File: config.mk
export PLATFORM = ihp-sg13g2
export DESIGN_NAME = pwm_multi
export DESIGN_NICKNAME = d
export VERILOG_FILES = /design/src/rtl/pwm_multi.sv
export SDC_FILE = /design/constraint.sdc
export NUM_CORES = 1
export LEC_CHECK = 0
export BUFFER_PORTS_ARGS = -buffer_cell sg13g2_buf_2
export CAP_MARGIN = 40
export CORE_ASPECT_RATIO = 0.9
export CORE_MARGIN = 24
export CORE_UTILIZATION = 25
export CTS_CLUSTER_DIAMETER = 60
export DETAILED_ROUTE_END_ITERATION = 7
export GPL_TIMING_DRIVEN = 0
export PLACE_DENSITY_LB_ADDON = 0.1
export SLEW_MARGIN = 20
export SYNTH_ARGS = -nofsm -noshare
export SYNTH_HDL_FRONTEND = slang
export SYNTH_SLANG_ARGS = --single-unit
File: constraint.sdc
create_clock -name clk -period 4.6 [get_ports clk]
set_clock_uncertainty 0.15 [all_clocks]
set_input_delay 0.69 -clock clk [delete_from_list [all_inputs] [get_ports clk]]
set_output_delay 0.69 -clock clk [all_outputs]
set_load 0.05 [all_outputs]
File: src/rtl/pwm_multi.sv
// pwm_multi: multi-channel PWM generator for the heater and fan drivers.
//
// A shared prescaler produces a tick every prescale+1 clk cycles. A shared
// counter advances on each tick over 0..period. Channel i's raw output is
// (counter < duty_i), XORed with invert[i] and registered.
//
// Runtime changes go through a shadow set:
//   - update captures prescale/period/duty/invert into the shadow set.
//   - On the next wrap, the shadow set is copied into the active set.
// This keeps every period glitch-free. While disabled, the active set
// tracks the inputs directly.
//
// Ports:
//   clk           system clock
//   rstN          asynchronous active-low reset
//   enable        run control; low holds counters at 0, outputs inactive
//   prescale      tick every prescale+1 clk cycles
//   period        counter runs 0..period
//   duty          packed per-channel duty, channel i at [i*DataWidth +: DataWidth]
//   invert        per-channel polarity, 1 = active-low
//   update        one-cycle request to capture inputs into the shadow set
//   pwm           registered PWM outputs
//   period_start  pulse on the clk where the counter wraps to 0
//   update_ack    pulse on the clk where the shadow set becomes active
module pwm_multi #(
  parameter int DataWidth     = 10,
  parameter int NumChannels   = 4,
  parameter int PrescaleWidth = 8
) (
  input  logic                             clk,
  input  logic                             rstN,
  input  logic                             enable,
  input  logic [PrescaleWidth-1:0]         prescale,
  input  logic [DataWidth-1:0]             period,
  input  logic [NumChannels*DataWidth-1:0] duty,
  input  logic [NumChannels-1:0]           invert,
  input  logic                             update,
  output logic [NumChannels-1:0]           pwm,
  output logic                             period_start,
  output logic                             update_ack
);

  localparam logic [PrescaleWidth-1:0] PcntOne = 1;
  localparam logic [DataWidth-1:0]     CntOne  = 1;

  logic [PrescaleWidth-1:0]         pcnt;
  logic [DataWidth-1:0]             counter;

  logic [PrescaleWidth-1:0]         act_prescale;
  logic [DataWidth-1:0]             act_period;
  logic [NumChannels*DataWidth-1:0] act_duty;
  logic [NumChannels-1:0]           act_invert;

  logic [PrescaleWidth-1:0]         sh_prescale;
  logic [DataWidth-1:0]             sh_period;
  logic [NumChannels*DataWidth-1:0] sh_duty;
  logic [NumChannels-1:0]           sh_invert;
  logic                             pending;

  logic                             tick;
  logic                             wrap;
  logic                             apply;
  logic [NumChannels-1:0]           raw;

  assign tick  = (pcnt == act_prescale);
  assign wrap  = tick && (counter == act_period);
  assign apply = wrap && pending;

  // Unsigned compare: duty 0 never drives, duty > period always drives.
  always_comb begin
    raw = '0;
    for (int i = 0; i < NumChannels; i++) begin
      raw[i] = (counter < act_duty[i*DataWidth +: DataWidth]);
    end
  end

  always_ff @(posedge clk or negedge rstN) begin
    if (!rstN) begin
      pcnt         <= '0;
      counter      <= '0;
      act_prescale <= '0;
      act_period   <= '0;
      act_duty     <= '0;
      act_invert   <= '0;
      sh_prescale  <= '0;
      sh_period    <= '0;
      sh_duty      <= '0;
      sh_invert    <= '0;
      pending      <= 1'b0;
      pwm          <= '0;
      period_start <= 1'b0;
      update_ack   <= 1'b0;
    end else if (!enable) begin
      // Stopped: active set follows the inputs, so the first enabled
      // period uses whatever was presented in the last disabled clk.
      pcnt         <= '0;
      counter      <= '0;
      act_prescale <= prescale;
      act_period   <= period;
      act_duty     <= duty;
      act_invert   <= invert;
      pending      <= 1'b0;
      pwm          <= invert;
      period_start <= 1'b0;
      update_ack   <= 1'b0;
    end else begin
      pcnt <= tick ? '0 : pcnt + PcntOne;

      if (wrap) begin
        counter <= '0;
      end else if (tick) begin
        counter <= counter + CntOne;
      end

      period_start <= wrap;
      update_ack   <= apply;

      if (apply) begin
        act_prescale <= sh_prescale;
        act_period   <= sh_period;
        act_duty     <= sh_duty;
        act_invert   <= sh_invert;
      end

      // A capture in the apply clk refills the shadow set after the
      // old contents move to the active set. Pending stays set for the
      // next wrap.
      if (update) begin
        sh_prescale <= prescale;
        sh_period   <= period;
        sh_duty     <= duty;
        sh_invert   <= invert;
        pending     <= 1'b1;
      end else if (apply) begin
        pending <= 1'b0;
      end

      pwm <= raw ^ act_invert;
    end
  end

endmodule

== Yosys cells after proc, flatten, opt, wreduce, memory -nomap -nowiden ==
Index checks and enable logic that the tools add are counted.

* Bits in registers: 149
* Bits in latches: 0
* RAM bits: 0
* Bits in read-only memories: 0
* Input bits: 66
* Output and inout port bits: 6
* Logic and storage cells: 48
* Memories: 0

* Add/subtract/negate cells: 2
* Multiply operators: 0
* Div/mod/pow operators: 0
* Order comparisons: 4
* Eq/ne operators: 5
* Shifts and indexed selects: 0
* Muxes and demuxes: 19
* Bitwise logic cells: 1
* Reductions and logical operators: 3

{| class="wikitable"
|+ Operator list
! cell !! number
|-
| $mux 40 || 2
|-
| $mux 10 || 5
|-
| $lt 10x10->1 || 4
|-
| $mux 8 || 4
|-
| $mux 4 || 3
|-
| $add 10x1->10 const B || 1
|-
| $eq 10x10->1 || 1
|-
| $add 8x1->8 const B || 1
|-
| $eq 8x8->1 || 1
|-
| $ne 3x1->1 const B || 2
|-
| $mux 1 || 5
|-
| $xor 4x4->4 || 1
|-
| $logic_and 1x1->1 || 2
|-
| $ne 2x1->1 const B || 1
|-
| $reduce_and 2->1 || 1
|}

== Logic depth before layout (Yosys ltp) ==
Gate-level depths: netlist of run 1.

* Depth after elaboration: 6
* Gate-level depth with buffers: 9

== Worst setup path before layout of run 1 ==
OpenSTA, ideal clock, no wires.

* Path type: input-to-reg
* Start point: in enable
* End point: reg sh_duty[22]
* Arrival: 1.484 ns
* Setup slack: 2.844 ns
* Stages: 5
* Path buffers: 3
* Cell sequence: buf_1 > nand2_1 > buf_1 > buf_1 > mux2_1

* Word-level cells in the longest chain between the ends: 1

{| class="wikitable"
|+ Ends and longest elaborated chain
! element !! line !! source
|-
| start, declared || 32 || <nowiki>input logic enable,</nowiki>
|-
| $reduce_and 2->1 (no line) || - ||
|-
| end signal, assigned || 131 || <nowiki>sh_duty <= duty;</nowiki>
|-
| end, declared || 56 || <nowiki>logic [NumChannels*DataWidth-1:0] sh_duty;</nowiki>
|}

No other way between the ends.
A chain may end at the register's enable or synchronous reset.

== Worst setup path in the final report of run 1 ==
* Start point: reg counter[8]
* End point: reg act_duty[2]

* Word-level cells in the longest chain between the ends: 4

{| class="wikitable"
|+ Ends and longest elaborated chain
! element !! line !! source
|-
| start, declared || 47 || <nowiki>logic [DataWidth-1:0] counter;</nowiki>
|-
| start signal, assigned || 112 || <nowiki>counter <= counter + CntOne;</nowiki>
|-
| $eq 10x10->1 || 66 || <nowiki>assign wrap = tick && (counter == act_period);</nowiki>
|-
| $logic_and 1x1->1 || 66 ||
|-
| $logic_and 1x1->1 || 67 || <nowiki>assign apply = wrap && pending;</nowiki>
|-
| $ne 2x1->1 (no line) || - ||
|-
| end signal, assigned || 100 || <nowiki>act_duty <= duty;</nowiki>
|-
| end signal, assigned || 121 || <nowiki>act_duty <= sh_duty;</nowiki>
|-
| end, declared || 51 || <nowiki>logic [NumChannels*DataWidth-1:0] act_duty;</nowiki>
|}

No other way between the ends.

==> reports/metrics.yaml, run 1 <==
power:
  power_density_nw_per_um2: 224.5
  p_leak_nw: 2490
  vdd_drop_max_uv: 3443
run_status:
  outcome: "finished with violations"
  violations: "fanout limit"
die:
  tap_cells: 0
  die_x_um: 297.0
  core_um2: 54510
  die-height_um: 272.1
  rows: 58
  initial_core_util_pct: 25.59
  die_area_um2: 80810
  io_pins: 72
sta:
  fin_crit_sh_pct: 51.00
  finalSetupViolCount: 0
  fin_setup_tns_ps: 0
  relSlewSlack_pct: 85.02
  drv_fanout: 1
  fmax_mhz: 426.3
  rsz0062_at_grt: "false"
  hold_viol_final: 0
  worst_slew_pin_slew_ps: 375.6
  drv_slew: 0
  fin_crit_ps: 2346
finish:
  area_growth_pct: 18.83
  post_route_cells_drive_above_1_share_pct: 16.35
  diodes: 0
  fillers: 3526
  multi_input_area_um2: 5924
  fin_nets: 889
  regArea_um2: 7299
  finish.instance_area_um2: 16580
  utilization_pct: 30.41
global_route:
  grt_usage_pct: 5.425
  grt_overflow: 0
  antenna_found_initial: 0
  grt_max_degree: 17
  grt_pass1_vias: 5928
  grt_pass1_wl_um: 47820
clock_network:
  cts-buffers-inserted: 49
  cts_tree: "built"
  cts.sinks: 149
  clock-root-buffer: "buf_8"
  clock_latency_ps: 370
  cts_resized: 0
  ctsHoldBuffers: 0
  path_clk_slew_ps: 30
  cts_setup_buffers: 0
  htree_num_levels: 5
  cts_max_path_buffers: 3
setup_path:
  endpoint_kind: "register"
  cp_max_fo: 8
  crit_path_cell_trace: "buf_16 -> buf_1 -> xnor2_1 -> nand4_1 -> nor4_2 -> nand3_1 -> buf_8 -> buf_16 -> buf_1 -> mux2_1 -> mux2_1"
  crit_arrival_ps: 2450
  critPathLaunchType: "register"
  crit_required_ps: 4700
  cp_slowest_cell: "buf_1"
  worstSetupPathType: "reg2reg"
  slowest_delay_ps: 270
logic_synthesis:
  synth_warnings: 1
  yosysSeqAreaShare_pct: 52.33
  synth_area_per_cell_um2: 21.69
  synthCells: 643
  synth_flop_cell: "dfrbpq_1"
  ys_ff_latch: 149
  synth_top_cells_by_area: "dfrbpq_1 (52%), mux2_1 (24%), xnor2_1 (2.5%)"
  synth_nets: 709
  synth_cell_type_count: 29
  yosys.area.top_type: "dfrbpq_1"
  synth_top_area_share_pct: 52.33
  synth_area_um2: 13950
job:
  maxCapViolCount: 0
placed_design:
  numPortBuffers: 70
  post_dp_cell_area_um2: 15010
  place.gp.congestion: 0.4791
  place_hpwl_um: 25310
routing:
  drt-total-wl_um: 33080
  wl_per_cell_um: 39.75
  wl_metal3_um: 15650
  metal2Wirelength_um: 16870
  num_vias: 5384
  drt_iter0_markers: 216
  routed.top_layer: "Metal5"
  viasPerCell: 6.471
  routed-wl-metal4_um: 517
  remaining_drc_errors: 0
  drtPass1Iterations: 4
  ant_nets: 0
hold_path:
  hp-class: "reg2reg"
==> power breakdown <==
part           switching, mW  total [mW]  internal, mW
Combinational          0.110       0.259         0.149
Sequential            0.0599        1.95          1.89
Clock                  0.472        1.51          1.04
Total                  0.641        3.72          3.08
==> synthesized netlist by cell type, drive strengths merged (11+ instances only) <==
| library cell | number |
|---|---|
| a221oi | 14 |
| buf | 40 |
| dfrbpq | 149 |
| inv | 19 |
| mux2 | 183 |
| nand2 | 15 |
| nand2b | 36 |
| nand3 | 13 |
| nand4 | 12 |
| nor2 | 30 |
| nor2b | 18 |
| o21ai | 26 |
| xnor2 | 24 |
| xor2 | 11 |
==> path summary, 6_finish.rpt <==
check | cells past startpoint | end | slack, ps | from
setup / recovery | 11 | act_duty[2] | 2250 | counter[8]
hold / removal | 2 | sh_invert[3] | 140 | sh_invert[3]
setup reg to reg | 11 | act_duty[2] | 2250 | counter[8]
hold reg to reg | 2 | sh_invert[3] | 140 | sh_invert[3]
max in group asynchronous | 5 | sh_duty[15] | 2930 | rstN
min in group asynchronous | 3 | counter[9] | 720 | rstN
==> cell type report <==
class,count,share of cell area [%]
multi-input cells,435,35.74
clock inverters,11,0.3612
repair buffers,129,6.414
clock buffers,49,9.074
flip-flops and latches,149,44.03
plain buffers,40,3.754
inverters,19,0.6239
==> stage by stage <==
step                hold WS [ps]  cells  power (mW)  setup WS (ps)
CTS                        138.3    832       3.750           2192
finish                     135.5    832       3.722           2254
global route               147.4    832       3.844           2074
floorplan                  112.3    643       2.115           2844
detailed placement         129.9    772       2.227           1793
global placement           124.0    713       2.216           1548
==> routing by layer <==
| layer | up-vias | GRT usage [%] |
|---|---|---|
| Metal1 | 2770 | - |
| Metal2 | 2534 | 12.67 |
| Metal3 | 78 | 9.288 |
| Metal4 | 2 | 0.09638 |
| Metal5 | - | 0 |
==> registers in the layout, indices dropped and copies added (netlist names) <==
name and flops:
act_invert 4, act_prescale 8, update_ack 1, period_start 1, sh_period 10, sh_invert 4, pcnt 8, act_period 10
pwm 4, counter 10, sh_prescale 8, act_duty 40, sh_duty 40, pending 1
==> worst max-delay path, delay by kind of cell, from the launching register on <==
kind	cells	cell delay (ps)
buf+inv	5	880
simple gates	3	490
mux	2	320
flops	1	210
xor+xnor	1	170
==> kinds of logic (layout without fill, tap and decap cells) <==
group / count (synthesis) / after routing / synth area share [%]
buf+inv: 59 / 248 / 5.203
simple gates: 162 / 162 / 10.72
xor+xnor: 35 / 35 / 3.642
compound gates: 55 / 55 / 4.305
mux: 183 / 183 / 23.80
flops: 149 / 149 / 52.33
==> cells in the final DEF (no fill, tap or decap), types with 10 or more instances in the layout <==
| cell | n |
|---|---|
| xor2_1 | 11 |
| dfrbpq_1 | 149 |
| nor2_1 | 30 |
| buf_16 | 23 |
| nor2b_1 | 18 |
| o21ai_1 | 26 |
| xnor2_1 | 24 |
| mux2_1 | 183 |
| a221oi_1 | 14 |
| nand4_1 | 12 |
| nand2b_1 | 36 |
| nand3_1 | 13 |
| and2_1 | 10 |
| buf_8 | 36 |
| buf_2 | 75 |
| inv_1 | 30 |
| buf_1 | 83 |
| nand2_1 | 15 |
(Power assumes the default switching activity.)
==> run 2: changes to the inputs <==
==> constraint.sdc (replaced) <==
create_clock -name clk -period 2.2 [get_ports clk]
set_clock_uncertainty 0.15 [all_clocks]
set_input_delay 0.33 -clock clk [delete_from_list [all_inputs] [get_ports clk]]
set_output_delay 0.33 -clock clk [all_outputs]
set_load 0.05 [all_outputs]
==> run 2 against run 1 <==
The flow still finishes with violations (fanout limit). Cell area is 6.0% higher. Critical path type unchanged. Largest cell class unchanged. Sequential share of layout area is 2.5 points lower. First-iteration DRC count is 14% lower. Utilization is 1.8 points higher. Sequential cell count stayed put. Critical path depth stayed put. Final cell count is 7.3% higher.
==> reports/metrics.yaml, run 2 (synthesis gave the netlist of run 1 again) <==
run_status:
  outcome: "finished with violations"
  violations: "fanout limit"
power:
  internal_power_mw: 6.492
  combPwrFrac_pct: 7.7
  power.share.sequential_pct: 52.0
  p_leak_nw: 2448
  clkPwrFrac_pct: 40.3
  p_sw_share_pct: 17.26
  power_density_nw_per_um2: 446.8
  power_switching_mw: 1.355
  vdd_drop_max_uv: 8863
sta:
  worst_slew_pin_slew_ps: 358.1
  hold_viol_final: 0
  drv_fanout: 1
  fin_crit_ps: 2078
  whs_ps: 28.03
  finalSetupViolCount: 0
  fmax_mhz: 481.2
  layout_setup_ws_ps: 121.7
  rsz0062_at_grt: "false"
  relSlewSlack_pct: 85.72
  drv_slew: 0
  fin_crit_sh_pct: 94.47
routing:
  remaining_drc_errors: 0
  ant_nets: 0
  drtPass1Iterations: 4
  viasPerCell: 6.293
  wl_per_cell_um: 37.26
  drt-total-wl_um: 33270
  num_vias: 5620
  drt_iter0_markers: 185
finish:
  post_route_cells_drive_above_1_share_pct: 16.01
  layout_commonest_cell: "mux2_1"
  fillers: 3479
  diodes: 0
  area_growth_pct: 25.94
  multi_input_area_um2: 5924
  fin_nets: 950
  instances_no_fill: 893
  mostFrequentLayoutCells: "mux2_1 (183), dfrbpq_1 (149), buf_2 (82)"
  utilization_pct: 32.23
  reg_top3: "act_duty (40), sh_duty (40)"
  regArea_um2: 7299
die:
  tap_cells: 0
  initial_core_util_pct: 25.59
  core_um2: 54510
  die_area_um2: 80810
  die_x_um: 297.0
  die-height_um: 272.1
  io_pins: 72
  rows: 58
placed_design:
  place.gp.congestion: 0.4791
  place_hpwl_um: 25310
  place_inst: 772
  numPortBuffers: 70
  post-place-ws_ps: -247.3
setup_path:
  critPathLaunchType: "register"
  crit_arrival_ps: 2180
  cp_max_fo: 8
  endpoint_kind: "register"
  crit_required_ps: 2300
  worstSetupPathType: "reg2reg"
  reg2reg_depth: 11
global_route:
  metal3_usage_pct: 9.355
  grt_use_metal4_pct: 0.1232
  grt_overflow: 0
  grt_max_degree: 17
  busiest_layer: "Metal2"
  grt_pass1_wl_um: 48480
  antenna_found_initial: 0
  grt_usage_pct: 5.450
  grtUsagemetal2_pct: 12.67
  grt_pass1_vias: 6186
clock_network:
  clock_latency_ps: 370
  cts_tree: "built"
  cts_max_path_buffers: 3
  htree_num_levels: 5
  clock-root-buffer: "buf_8"
  cts-buffers-inserted: 49
  path_clk_slew_ps: 30
  cts.sinks: 149
job:
  maxCapViolCount: 0
hold_path:
  worstHoldPathCells: 2
  hp-class: "in2reg"
run 2: cell count changes in the layout (fill, tap and decap cells not counted):
cell and delta:
dlygate4sd3_1 +59, buf_1 -5, buf_2 +7
run 2: timing repair:
| item | CTS | global route |
|---|---|---|
| hold buffers | 57 | 2 |
| setup endpoints to repair | 48 | 48 |
| gates resized for setup | 2 | 5 |
| hold endpoints to repair | 108 | 3 |
| pin swaps | 0 | 1 |
| cloned | 0 | 0 |
| setup buffers | 0 | 2 |
run 2: power groups by stage:
stage	Sequential (mW)	Clock, mW	Combinational [mW]
2_1_floorplan	4.07	0	0.354
3_3_place_gp	4.12	0	0.511
3_5_place_dp	4.11	0	0.546
4_1_cts	4.09	3.20	0.617
5_1_grt	4.11	3.33	0.666
6_report	4.08	3.16	0.608
run 2: layout make-up:
| class | instances | share of cell area [%] |
|---|---|---|
| clock inverter | 11 | 0.3408 |
| clock buffer | 49 | 8.562 |
| inverter | 19 | 0.5887 |
| timing repair buffer | 190 | 11.69 |
| sequential | 149 | 41.55 |
| buffer | 40 | 3.543 |
| multi-input combinational | 435 | 33.72 |
run 2: through the flow:
step           total power, mW  TNS, ps  area, um2
2_1_floorplan            4.422        0      13950
3_3_place_gp             4.634   -62640      14580
3_5_place_dp             4.657    -9216      15010
4_1_cts                  7.905        0      17510
5_1_grt                  8.106        0      17570
6_report                 7.850        0      17570
run 2: critical path, stage by stage, from the launching register on:
cell      delay (ps)
dfrbpq_1         210
buf_16            90
buf_2            170
xnor2_1          140
nand4_1          140
nor4_2           170
nand3_1          150
buf_8            160
buf_16           100
buf_2            180
mux2_1           170
mux2_1           120
run 2: worst paths after layout:
check / startpoint / end / slack (ps)
setup / recovery: counter[8] / act_duty[2] / 120
hold / removal: duty[24] / sh_duty[24] / 30
setup reg to reg: counter[8] / act_duty[2] / 120
hold reg to reg: sh_invert[3] / sh_invert[3] / 140
max in group asynchronous: rstN / sh_duty[19] / 890
min in group asynchronous: rstN / counter[9] / 370
run 2: metal layers:
layer	share of wire, %	wire length, um
Metal3	48	15810
Metal4	1.3	445
Metal2	51	17020
Metal5	0.0030	1
==> run 3: changes to the inputs <==
==> constraint.sdc (replaced) <==
create_clock -name clk -period 2.4 [get_ports clk]
set_clock_uncertainty 0.15 [all_clocks]
set_input_delay 0.36 -clock clk [delete_from_list [all_inputs] [get_ports clk]]
set_output_delay 0.36 -clock clk [all_outputs]
set_load 0.05 [all_outputs]
==> run 3 against run 2 <==
The run still ends with fanout limit unresolved. Clock-buffer cell count unchanged. Sequential share of layout area up 2.4 points. Combinational power down 18%. Critical endpoint unchanged.
==> reports/metrics.yaml, run 3 (synthesis gave the netlist of run 1 again) <==
placed_design:
  post_dp_cell_area_um2: 15010
  place_hpwl_um: 25310
  numPortBuffers: 70
  place.gp.congestion: 0.4791
  place_inst: 772
clock_network:
  cts_setup_buffers: 0
  clock-root-buffer: "buf_8"
  cts_max_path_buffers: 3
  path_clk_slew_ps: 30
  cts.sinks: 149
  cts-buffers-inserted: 49
  htree_num_levels: 5
  cts_tree: "built"
  clock_latency_ps: 370
setup_path:
  endpoint_kind: "register"
  reg2reg_depth: 11
  crit_arrival_ps: 2300
  crit_required_ps: 2500
  critPathLaunchType: "register"
  cp_max_fo: 8
  worstSetupPathType: "reg2reg"
routing:
  drt-total-wl_um: 33090
  wl_per_cell_um: 39.67
  ant_nets: 0
  routed-wl-metal4_um: 533
  viasPerCell: 6.459
  metal2Wirelength_um: 16840
  wl_metal3_um: 15710
  drt_iter0_markers: 214
  remaining_drc_errors: 0
  drtPass1Iterations: 4
  num_vias: 5387
sta:
  fin_setup_tns_ps: 0
  hold_viol_final: 0
  worst_slew_pin_slew_ps: 361.6
  whs_ps: 36.79
  rsz0062_at_grt: "false"
  fmax_mhz: 454.6
  finalSetupViolCount: 0
  fin_crit_ps: 2200
  drv_slew: 0
  fin_crit_sh_pct: 91.67
  relSlewSlack_pct: 85.58
  drv_fanout: 1
finish:
  area_growth_pct: 19.08
  fin_nets: 891
  layout_commonest_cell: "mux2_1"
  mostFrequentLayoutCells: "mux2_1 (183), dfrbpq_1 (149), buf_1 (82)"
  instances_no_fill: 834
  post_route_cells_drive_above_1_share_pct: 16.43
  diodes: 0
  reg_top3: "act_duty (40), sh_duty (40)"
  finish.instance_area_um2: 16610
global_route:
  antenna_found_initial: 0
  grt_usage_pct: 5.425
  grt_pass1_vias: 5928
  grt_pass1_wl_um: 47820
  grt_overflow: 0
  grt_max_degree: 17
die:
  initial_core_util_pct: 25.59
  core_um2: 54510
  tap_cells: 0
  die_x_um: 297.0
  die-height_um: 272.1
  rows: 58
  io_pins: 72
  die_area_um2: 80810
power:
  vdd_drop_max_uv: 6596
  p_leak_nw: 2489
  power_density_nw_per_um2: 429.6
hold_path:
  hp-class: "in2reg"
  worstHoldPathCells: 2
run_status:
  violations: "fanout limit"
  outcome: "finished with violations"
job:
  maxCapViolCount: 0
run 3: worst max-delay path, stage by stage, from the launching register on:
cell and delay [ps]:
dfrbpq_1 210, buf_16 90, buf_2 170, xnor2_1 140, nand4_1 140, nor4_2 190
nand3_1 150, buf_8 160, buf_16 100, buf_1 250, mux2_1 200, mux2_1 120
run 3: metrics by stage:
| step | util (%) | power [mW] | setup slack (ps) |
|---|---|---|---|
| after floorplan | - | 4.054 | 880.8 |
| after global placement | 26.75 | 4.248 | -321.6 |
| after detailed placement | 27.54 | 4.269 | -77.30 |
| after CTS | 30.41 | 7.187 | 28.49 |
| after global routing | 30.47 | 7.369 | 23.76 |
| final | 30.47 | 7.136 | 200.0 |
run 3: layer usage:
| metal | track usage, % | share of wire [%] | vias up |
|---|---|---|---|
| Metal5 | 0 | 0 | - |
| Metal3 | 9.288 | 47 | 88 |
| Metal2 | 12.67 | 51 | 2524 |
| Metal4 | 0.09638 | 1.6 | 0 |
| Metal1 | - | - | 2775 |
run 3: power breakdown:
part | switching [mW] | total [mW] | internal [mW]
clock network | 0.906 | 2.90 | 1.99
logic | 0.211 | 0.499 | 0.288
registers | 0.115 | 3.74 | 3.63
total | 1.23 | 7.14 | 5.90
run 3: timing repair:
item	4_1_cts	5_1_grt
hold buffers	0	2
endpoints found under the hold margin	0	3
resized for setup	0	1
setup endpoints to repair	0	48
run 3: layout make-up:
class                      instances  area [um2]
fill                            3524       37900
sequential                       149        7299
multi-input combinational        435        5924
clock buffer                      49        1504
timing repair buffer             131        1098
buffer                            40       622.3
inverter                          19       103.4
clock inverter                    11       59.88
run 3: final timing paths:
path,from,end,slack (ps)
setup / recovery,counter[8],act_duty[2],200
hold / removal,period[2],sh_period[2],40
setup reg to reg,counter[8],act_duty[2],200
hold reg to reg,sh_invert[3],sh_invert[3],130
max in group asynchronous,rstN,sh_duty[15],1060
min in group asynchronous,rstN,counter[9],410
